## config.mk

```make
export PLATFORM = ihp-sg13g2
export DESIGN_NAME = sp_addr_seq
export DESIGN_NICKNAME = d
export VERILOG_FILES = /design/src/rtl/i8008_pkg.sv /design/src/rtl/sp_sel_decode.sv /design/src/rtl/sp_addr_seq.sv
export SDC_FILE = /design/constraint.sdc
export NUM_CORES = 1
export LEC_CHECK = 0
export CAP_MARGIN = 15
export CORE_AREA = 25 25 88 91
export DETAILED_ROUTE_END_ITERATION = 7
export DIE_AREA = 0 0 113 116
export DONT_BUFFER_PORTS = 1
export PLACE_DENSITY = 0.46
export SYNTH_ARGS = -nofsm -noshare
export SYNTH_HDL_FRONTEND = slang
export SYNTH_HIERARCHICAL = 1
export SYNTH_SLANG_ARGS = --single-unit
```

## constraint.sdc

```tcl
create_clock -name clk1 -period 1.86 [get_ports clk1]
set_input_delay 0.372 -clock clk1 [delete_from_list [all_inputs] [get_ports clk1]]
set_output_delay 0.372 -clock clk1 [all_outputs]
set_load 0.02 [all_outputs]
```

## src/rtl/i8008_pkg.sv

```systemverilog
// ----------------------------------------------------------------------------
// i8008_pkg
// Shared encodings for the 8008 timing/state unit and scratchpad addressing:
//   - T-state codes (3 bits) driven by the timing unit
//   - machine-cycle codes (2 bits)
//   - fixed scratchpad register indices used by the address sequencer
//   - sp_sel_t: which source supplies the next scratchpad index
// ----------------------------------------------------------------------------
package i8008_pkg;

   // T-state codes
   localparam logic [2:0] WAIT    = 3'b000;
   localparam logic [2:0] T1      = 3'b010;
   localparam logic [2:0] T1I     = 3'b110;
   localparam logic [2:0] T2      = 3'b001;
   localparam logic [2:0] T3      = 3'b100;
   localparam logic [2:0] STOPPED = 3'b011;
   localparam logic [2:0] T4      = 3'b111;
   localparam logic [2:0] T5      = 3'b101;

   // Machine-cycle codes
   localparam logic [1:0] PCI = 2'b00;
   localparam logic [1:0] PCR = 2'b10;
   localparam logic [1:0] PCC = 2'b01;
   localparam logic [1:0] PCW = 2'b11;

   // Fixed scratchpad indices
   localparam logic [2:0] REG_A = 3'd0;
   localparam logic [2:0] REG_H = 3'd5;
   localparam logic [2:0] REG_L = 3'd6;

   typedef enum logic [2:0] {
      SEL_SSS,
      SEL_DDD,
      SEL_A,
      SEL_H,
      SEL_L,
      SEL_AHL,
      SEL_HOLD
   } sp_sel_t;

endpackage : i8008_pkg

```

## src/rtl/sp_sel_decode.sv

```systemverilog
// ----------------------------------------------------------------------------
// sp_sel_decode
// Purely combinational decode of (T-state, machine cycle, opcode) into the
// scratchpad index source and the next-cycle scratchpad write enable.
// Ports:
//   state_i   [2:0]  current T-state code
//   cycle_i   [1:0]  current machine-cycle code
//   opcode_i  [7:0]  instruction register
//   sel_o            index source (sp_sel_t)
//   wr_en_o          write enable to be registered by the caller
// ----------------------------------------------------------------------------
module sp_sel_decode
   import i8008_pkg::*;
(
   input  logic [2:0] state_i,
   input  logic [1:0] cycle_i,
   input  logic [7:0] opcode_i,
   output sp_sel_t    sel_o,
   output logic       wr_en_o
);

   logic alu;
   logic mov;
   logic incdec;
   logic pc_rw;

   // Class-2 (op[7]) ALU ops plus the immediate forms whose op[2:1] is 01/10.
   assign alu    = ~opcode_i[6] & (opcode_i[7] | (opcode_i[2] ^ opcode_i[1]));
   assign mov    = (opcode_i[7:6] == 2'b11);
   // INr/DCr: DDD=000 (A) is excluded because that encoding is HLT.
   assign incdec = (opcode_i[7:6] == 2'b00) && (opcode_i[2:1] == 2'b00)
                   && (opcode_i[5:3] != 3'b000);
   assign pc_rw  = (cycle_i == PCR) || (cycle_i == PCW);

   always_comb begin
      // NOTE: every output gets a default before the case so no path leaves
      // it unassigned; otherwise synthesis would infer a latch.
      sel_o   = SEL_AHL;
      wr_en_o = 1'b0;
      case (state_i)
         WAIT, STOPPED: sel_o = SEL_HOLD;
         T1:            if (pc_rw) sel_o = SEL_L;
         T2:            if (pc_rw) sel_o = SEL_H;
         T4:            sel_o = SEL_SSS;
         T5: begin
            sel_o   = alu ? SEL_A : SEL_DDD;
            wr_en_o = ~alu & (mov | incdec);
         end
         default:       sel_o = SEL_AHL;  // T3, T1I
      endcase
   end

endmodule : sp_sel_decode

```

## src/rtl/sp_addr_seq.sv

```systemverilog
// ----------------------------------------------------------------------------
// sp_addr_seq
// Registered scratchpad address sequencer with a banked register file.
// The index is chosen by sp_sel_decode and registered on clk1 together with
// a write strobe. A bank prefix is loaded through a pending register and only
// becomes active at the start of the next instruction fetch (T1 of PCI), so
// an instruction in flight never sees its bank change.
// Parameters:
//   IDX_W   in-bank index width (>= 3)
//   BANK_W  bank prefix width   (>= 1)
// Ports:
//   clk1       clock, rising edge
//   rst_n      asynchronous active-low reset
//   state      T-state code
//   cycle      machine-cycle code
//   opcode     instruction register
//   ahl        fallback index from the control unit
//   bank_we    request to load a new bank
//   bank_din   bank value for bank_we
//   addr       registered {bank, index}
//   wr_en      registered scratchpad write enable
//   bank_pend  a bank load is waiting for the next fetch
// ----------------------------------------------------------------------------
module sp_addr_seq
   import i8008_pkg::*;
#(
   parameter int IDX_W  = 3,
   parameter int BANK_W = 1
) (
   input  logic                    clk1,
   input  logic                    rst_n,
   input  logic [2:0]              state,
   input  logic [1:0]              cycle,
   input  logic [7:0]              opcode,
   input  logic [IDX_W-1:0]        ahl,
   input  logic                    bank_we,
   input  logic [BANK_W-1:0]       bank_din,
   output logic [BANK_W+IDX_W-1:0] addr,
   output logic                    wr_en,
   output logic                    bank_pend
);

   if (BANK_W < 1) begin : g_bank_w_chk
      $error("sp_addr_seq: BANK_W must be at least 1");
   end
   if (IDX_W < 3) begin : g_idx_w_chk
      $error("sp_addr_seq: IDX_W must be at least 3");
   end

   sp_sel_t           sel;
   logic              wr_en_nxt;
   logic              transfer;

   logic [IDX_W-1:0]  idx_d,       idx_q;
   logic [BANK_W-1:0] bank_d,      bank_q;
   logic [BANK_W-1:0] pend_bank_d, pend_bank_q;
   logic              pend_d,      pend_q;
   logic              wr_d,        wr_q;

   sp_sel_decode u_decode (
      .state_i  (state),
      .cycle_i  (cycle),
      .opcode_i (opcode),
      .sel_o    (sel),
      .wr_en_o  (wr_en_nxt)
   );

   always_comb begin
      idx_d = ahl;
      case (sel)
         SEL_SSS:  idx_d = IDX_W'(opcode[2:0]);
         SEL_DDD:  idx_d = IDX_W'(opcode[5:3]);
         SEL_A:    idx_d = IDX_W'(REG_A);
         SEL_H:    idx_d = IDX_W'(REG_H);
         SEL_L:    idx_d = IDX_W'(REG_L);
         SEL_HOLD: idx_d = idx_q;
         default:  idx_d = ahl;
      endcase
   end

   // Hold states force the strobe low; the decoder already guarantees this.
   assign wr_d     = wr_en_nxt;
   assign transfer = (state == T1) && (cycle == PCI);

   // Deferred bank load. A write on the transfer edge bypasses the pending
   // register; otherwise the latest write sits in pending until the next fetch.
   always_comb begin
      bank_d      = bank_q;
      pend_bank_d = pend_bank_q;
      pend_d      = pend_q;
      if (transfer) begin
         pend_d = 1'b0;
         if (bank_we) begin
            bank_d = bank_din;
         end else if (pend_q) begin
            bank_d = pend_bank_q;
         end
      end else if (bank_we) begin
         pend_bank_d = bank_din;
         pend_d      = 1'b1;
      end
   end

   always_ff @(posedge clk1 or negedge rst_n) begin
      if (!rst_n) begin
         idx_q       <= '0;
         bank_q      <= '0;
         pend_bank_q <= '0;
         pend_q      <= 1'b0;
         wr_q        <= 1'b0;
      end else begin
         // NOTE: non-blocking assignments so every register samples the
         // pre-edge values, independent of statement order.
         idx_q       <= idx_d;
         bank_q      <= bank_d;
         pend_bank_q <= pend_bank_d;
         pend_q      <= pend_d;
         wr_q        <= wr_d;
      end
   end

   // The bank field is the active bank register itself, so a transfer edge
   // shows the new bank together with the T1 index.
   assign addr      = {bank_q, idx_q};
   assign wr_en     = wr_q;
   assign bank_pend = pend_q;

endmodule : sp_addr_seq

```

==> results of run 1 <==
==> logic make-up after synthesis <==
kind of cell | synth area share
AND/OR/NAND/NOR | 0.297
multiplexers | 0.0409
flip-flops | 0.387
buffers and inverters | 0.0491
AO/OA/AOI/OAI | 0.211
XOR/XNOR | 0.0164
==> cell usage after synthesis <==
cell type  number  area (sq um)
nor3_1          4          36.3
a221oi_1        2          29.0
nor4_2          1          21.8
o21ai_1         6          54.4
nand4_1         3          32.7
nor2b_1         6          54.4
mux2_1          2          36.3
nor2_1          3          21.8
a21o_1          2          25.4
a22oi_1         3          32.5
xnor2_1         1          14.5
nand3b_1        1          12.7
nand2b_1        3          27.2
buf_1           1          7.26
nand2_1         3          21.8
inv_1           4          21.8
dfrbpq_1        7           343
buf_4           1          14.5
or3_1           2          25.4
a21oi_1         5          45.4
and2_1          1          9.07
==> stage by stage <==
| step | setup slack, ns | hold slack (ns) |
|---|---|---|
| after detailed placement | 0.629 | 0.315 |
| after global routing | 0.698 | 0.302 |
| after CTS | 0.789 | 0.319 |
| after global placement | 0.641 | 0.316 |
| final | 0.780 | 0.319 |
| after floorplan | 0.754 | 0.299 |
==> state kept, by name (all words and copies together) (netlist names) <==
name / flops
bank_pend: 1
pend_bank_q: 1
idx_q: 3
wr_en: 1
bank_q: 1
==> power by group through the flow <==
stage	Clock (mW)	Combinational (mW)	Sequential, mW
final	0.0652	0.0398	0.247
after global routing	0.0773	0.0458	0.252
after CTS	0.0670	0.0399	0.250
after detailed placement	0	0.0398	0.253
after global placement	0	0.0391	0.252
after floorplan	0	0.0430	0.239
==> layout make-up <==
cell class,instances,area (sq um),area share
Sequential cell,7,343,0.379
Inverter,4,21.8,0.0240
Clock inverter,1,5.44,0.00601
Clock buffer,3,27.2,0.0301
Timing Repair Buffer,1,7.26,0.00802
Multi-Input combinational cell,48,501,0.553
==> path summary, 6_finish.rpt <==
path / start / to / slack, ns / depth (start not counted)
max in group asynchronous: rst_n / idx_q[0]$_DFFE_PN0N_ / 1.52 / 0
setup / recovery: opcode[6] / idx_q[2]$_DFFE_PN0N_ / 0.78 / 6
hold / removal: rst_n / pend_bank_q$_DFFE_PN0P_ / 0.32 / 0
min in group clk1: pend_bank_q$_DFFE_PN0P_ / pend_bank_q$_DFFE_PN0P_ / 0.32 / 1
hold reg to reg: pend_bank_q$_DFFE_PN0P_ / pend_bank_q$_DFFE_PN0P_ / 0.32 / 1
setup reg to reg: bank_pend$_DFFE_PN0P_ / bank_q$_DFFE_PN0P_ / 1.15 / 3
==> per-layer routing <==
metal | vias to the layer above | GRT usage
Metal2 | 196 | 0.0615
Metal1 | 232 | -
Metal3 | 2 | 0.0420
Metal5 | - | 0
Metal4 | 0 | 0
==> critical path, delay by kind of cell <==
kind	cells	cell delay [ns]
muxes	1	0.11
and+or+nand+nor	2	0.21
AOI/OAI and AO/OA	3	0.41
==> summary.txt, run 1 <==
Floorplan
  – Tap cells: 0
  – Initial Util: 0.221
  – Die X: 113 um
  – Full die area: 13100 sq um
  – Number of I/O pins: 26
  – Die H: 116 um
  – Core area: 4010 sq um
  – # rows: 17

Clock tree
  – CTS hold repair buffers: 0
  – Clk slew on worst S/H paths: 0.04 ns
  – Clock sink total: 7
  – Post-CTS Setup Bufs: 0
  – H-tree levels: 1
  – Num CTS Buffers: 3
  – Clock buffer depth: 2
  – Root Driver: buf_2
  – Later-pin clock latency in the skew report: 0.15 ns
  – CTS tree: done
  – Post_cts resized: 0

Routing
  – Via count: 430
  – WL final: 2220 um
  – Antenna Nets Post-Route: 0
  – First-pass detailed-route iteration total: 4
  – Metal3 WL post-DR: 977 um
  – Max layer used: Metal4
  – Routed Metal2 length: 1230 um
  – Iter 0 DRT Violations: 20
  – Drt drc: 0
  – Avg WL per Cell: 34.7 um
  – Vias/cell: 6.72
  – Metal4 Routed Length: 13 um

GRT
  – Pin count of the biggest net entering global routing: 8
  – Global route overflow: 0
  – Antenna violations before repair: 0
  – First-pass GRT wire length: 3380 um
  – Total GRT Usage: 0.0254
  – Vias in the first global route: 478

Yosys
  – Post-synthesis cell area: 887 sq um
  – Post-Syn Nets: 81
  – Register area share after synthesis: 0.387
  – Mapped Avg Cell Area: 14.5 sq um
  – Syn Inst Count: 61
  – Flops & latches, synth: 7
  – Warnings from Yosys: 4
  – Netlist cell types: 21

Power
  – Pleak: 191 nW
  – Net Sw Power: 0.0737 mW
  – Reg power frac: 0.702
  – Clk network pwr share: 0.185
  – Power Dens Cells: 389 nW/um^2
  – Cell Int Power: 0.278 mW
  – Gate power share: 0.113
  – Switch share: 0.209
  – Maximum vdd ir drop: 0.362 mV
  – Pwr Total: 0.352 mW

Timing
  – Fin crit period: 1.08 ns
  – Fin. max-slew vios: 0
  – Hold Vio Cnt, Final: 0
  – Period utilization: 0.581
  – Worst Tran Pin Value: 0.302 ns
  – Final Skew: 0.0000105 ns
  – Setup TNS: 0 ns
  – Unrepaired setup endpoints after global routing: no
  – Maximum clock rate: 0.926 GHz
  – # setup viols final: 0
  – Max-fanout violation count: 0
  – Max-slew headroom: 0.879

Min path
  – Hold WC Path Type: in2async

Layout
  – Final #Nets: 85
  – Finished Cell Area: 905 sq um
  – Share of cells above drive strength 1: 0.0625
  – Commonest non-fill, non-tap cell in the layout: dfrbpq_1
  – Fin cells: 64
  – Area added between synthesis and finish: 2.04%
  – Inserted Diodes: 0
  – Post-Route Utilization: 0.226
  – # fillers: 305
  – Most frequent cells in the layout: 7 x dfrbpq_1, 6 x o21ai_1, 6 x nor2b_1

Worst setup path
  – CP Class: in2reg
  – Max incr delay on CP: 0.19 ns
  – CP Launch Type: input pin
  – Max FO, Critical Path: 5
  – Setup crit end kind: flip-flop
  – Slowest cell on crit path: a22oi_1
  – Critical Path RT: 1.89 ns
  – Worst path arrival time: 1.11 ns
  – Crit path cell chain: nand3b_1 > a21o_1 > a22oi_1 > nor2_1 > a22oi_1 > mux2_1
  – CP most frequent cell: a22oi_1

Run
  – Max Cap Violations: 0

Placed design
  – Post-DP HPWL: 1970 um
  – Cells after DPL: 60
  – Post-DP Area: 873 sq um
  – Port Buf Inserts: 0
  – GPL Wtd Cong: 0.508

Outcome
  – Status: completed
Note: power is estimated with default switching activity, not from simulation.
==> run 2: changes to the inputs <==
==> constraint.sdc (replaced) <==
create_clock -name clk1 -period 1.1 [get_ports clk1]
set_input_delay 0.22 -clock clk1 [delete_from_list [all_inputs] [get_ports clk1]]
set_output_delay 0.22 -clock clk1 [all_outputs]
set_load 0.02 [all_outputs]
==> summary.txt, run 2 (synthesized netlist as in run 1, its figures left out) <==
Placed design
  – GPL Wtd Cong: 0.503
  – Post-DP Area: 887 sq um
  – Pre-CTS WS: 0.0492 ns
  – Post-DP HPWL: 1960 um
  – Port Buf Inserts: 0

Timing
  – Final WS setup: 0.188 ns
  – Worst Tran Pin Value: 0.216 ns
  – Final Skew: 0.0000123 ns
  – Setup TNS: 0 ns
  – Max-fanout violation count: 0
  – Hold Vio Cnt, Final: 0
  – Unrepaired setup endpoints after global routing: no
  – Maximum clock rate: 1.10 GHz
  – Fin. max-slew vios: 0
  – Fin crit period: 0.912 ns
  – Period utilization: 0.829
  – Hold slack: 0.169 ns
  – Max-slew headroom: 0.914
  – # setup viols final: 0

Routing
  – Metal3 WL post-DR: 982 um
  – Drt drc: 0
  – WL final: 2190 um
  – Routed Metal2 length: 1200 um
  – Iter 0 DRT Violations: 27
  – First-pass detailed-route iteration total: 4
  – Via count: 436
  – Avg WL per Cell: 33.2 um
  – Metal4 Routed Length: 11 um
  – Vias/cell: 6.61
  – Antenna Nets Post-Route: 0

Floorplan
  – Die H: 116 um
  – Initial Util: 0.221
  – Die X: 113 um
  – # rows: 17
  – Tap cells: 0
  – Number of I/O pins: 26
  – Core area: 4010 sq um
  – Full die area: 13100 sq um

Layout
  – Finished Cell Area: 920 sq um
  – Max FFs per register: 3
  – Commonest non-fill, non-tap cell in the layout: dfrbpq_1
  – Area added between synthesis and finish: 3.68%
  – Final #Nets: 87
  – # fillers: 304
  – Inserted Diodes: 0
  – Most frequent cells in the layout: 7 x dfrbpq_1, 6 x o21ai_1, 6 x nor2b_1
  – Share of cells above drive strength 1: 0.0606
  – Largest Register: idx_q
  – Post-Route Utilization: 0.229

GRT
  – Total GRT Usage: 0.0247
  – Pin count of the biggest net entering global routing: 8
  – First-pass GRT wire length: 3330 um
  – Vias in the first global route: 464
  – Antenna violations before repair: 0
  – Global route overflow: 0

Worst setup path
  – Max FO, Critical Path: 5
  – Max incr delay on CP: 0.18 ns
  – Critical Path RT: 1.13 ns
  – Reg2reg path depth: 3
  – CP most frequent cell: a22oi_1
  – CP Class: in2reg
  – Crit path max-delay family: compound AO/OA/AOI/OAI gates
  – Buf+Inv Stages, Crit Path: 0
  – Setup crit end kind: flip-flop
  – Slowest cell on crit path: a22oi_1
  – Worst path arrival time: 0.94 ns
  – CP Launch Type: input pin
  – Crit path cell chain: nand3b_1 > a21o_1 > a22oi_1 > nor2_1 > a22oi_1 > mux2_1
  – Critical Path Stages: 6

Clock tree
  – Num CTS Buffers: 3
  – CTS hold repair buffers: 0
  – Clock buffer depth: 2
  – Post_cts resized: 0
  – Later-pin clock latency in the skew report: 0.14 ns
  – Post-CTS Setup Bufs: 0
  – Clock sink total: 7
  – Root Driver: buf_2
  – H-tree levels: 1
  – Clk slew on worst S/H paths: 0.04 ns
  – CTS tree: done

Outcome
  – Status: completed

Power
  – Maximum vdd ir drop: 1.09 mV
  – Pleak: 192 nW
  – Power Dens Cells: 647 nW/um^2

Min path
  – Hold WC Path Type: in2async

Run
  – Max Cap Violations: 0
run 2: changes by cell type in the layout (fill, tap and decap cells not counted), sizes merged:
cell	previous run	this run
buf	4	6
run 2: stage by stage:
stage | total power [mW] | instances
4_1_cts | 0.602 | 66
3_5_place_dp | 0.495 | 62
5_1_grt | 0.629 | 66
6_report | 0.595 | 66
3_3_place_gp | 0.495 | 62
2_1_floorplan | 0.477 | 61
run 2: final timing paths:
check | slack [ns] | from | end
hold reg to reg | 0.32 | pend_bank_q$_DFFE_PN0P_ | pend_bank_q$_DFFE_PN0P_
setup / recovery | 0.19 | opcode[6] | idx_q[2]$_DFFE_PN0N_
max in group asynchronous | 0.91 | rst_n | idx_q[0]$_DFFE_PN0N_
min in group clk1 | 0.20 | bank_we | bank_pend$_DFFE_PN0P_
hold / removal | 0.17 | rst_n | pend_bank_q$_DFFE_PN0P_
setup reg to reg | 0.38 | bank_pend$_DFFE_PN0P_ | bank_q$_DFFE_PN0P_
run 2: cell type report:
cell class | count | area (sq um) | share of cell area
clock buffers | 3 | 27.2 | 0.0296
clock inverters | 1 | 5.44 | 0.00592
inverters | 4 | 21.8 | 0.0237
multi-input cells | 48 | 501 | 0.544
flip-flops and latches | 7 | 343 | 0.373
repair buffers | 3 | 21.8 | 0.0237
run 2: per-layer routing:
layer	GRT usage	share of wire	vias up
Metal5	0	0	-
Metal4	0	0.0050	0
Metal3	0.0412	0.45	8
Metal2	0.0591	0.55	192
Metal1	-	-	236
run 2: power by group:
part,switching (mW),internal (mW)
clock network,0.0512,0.0563
registers,0.0379,0.380
logic,0.0333,0.0359
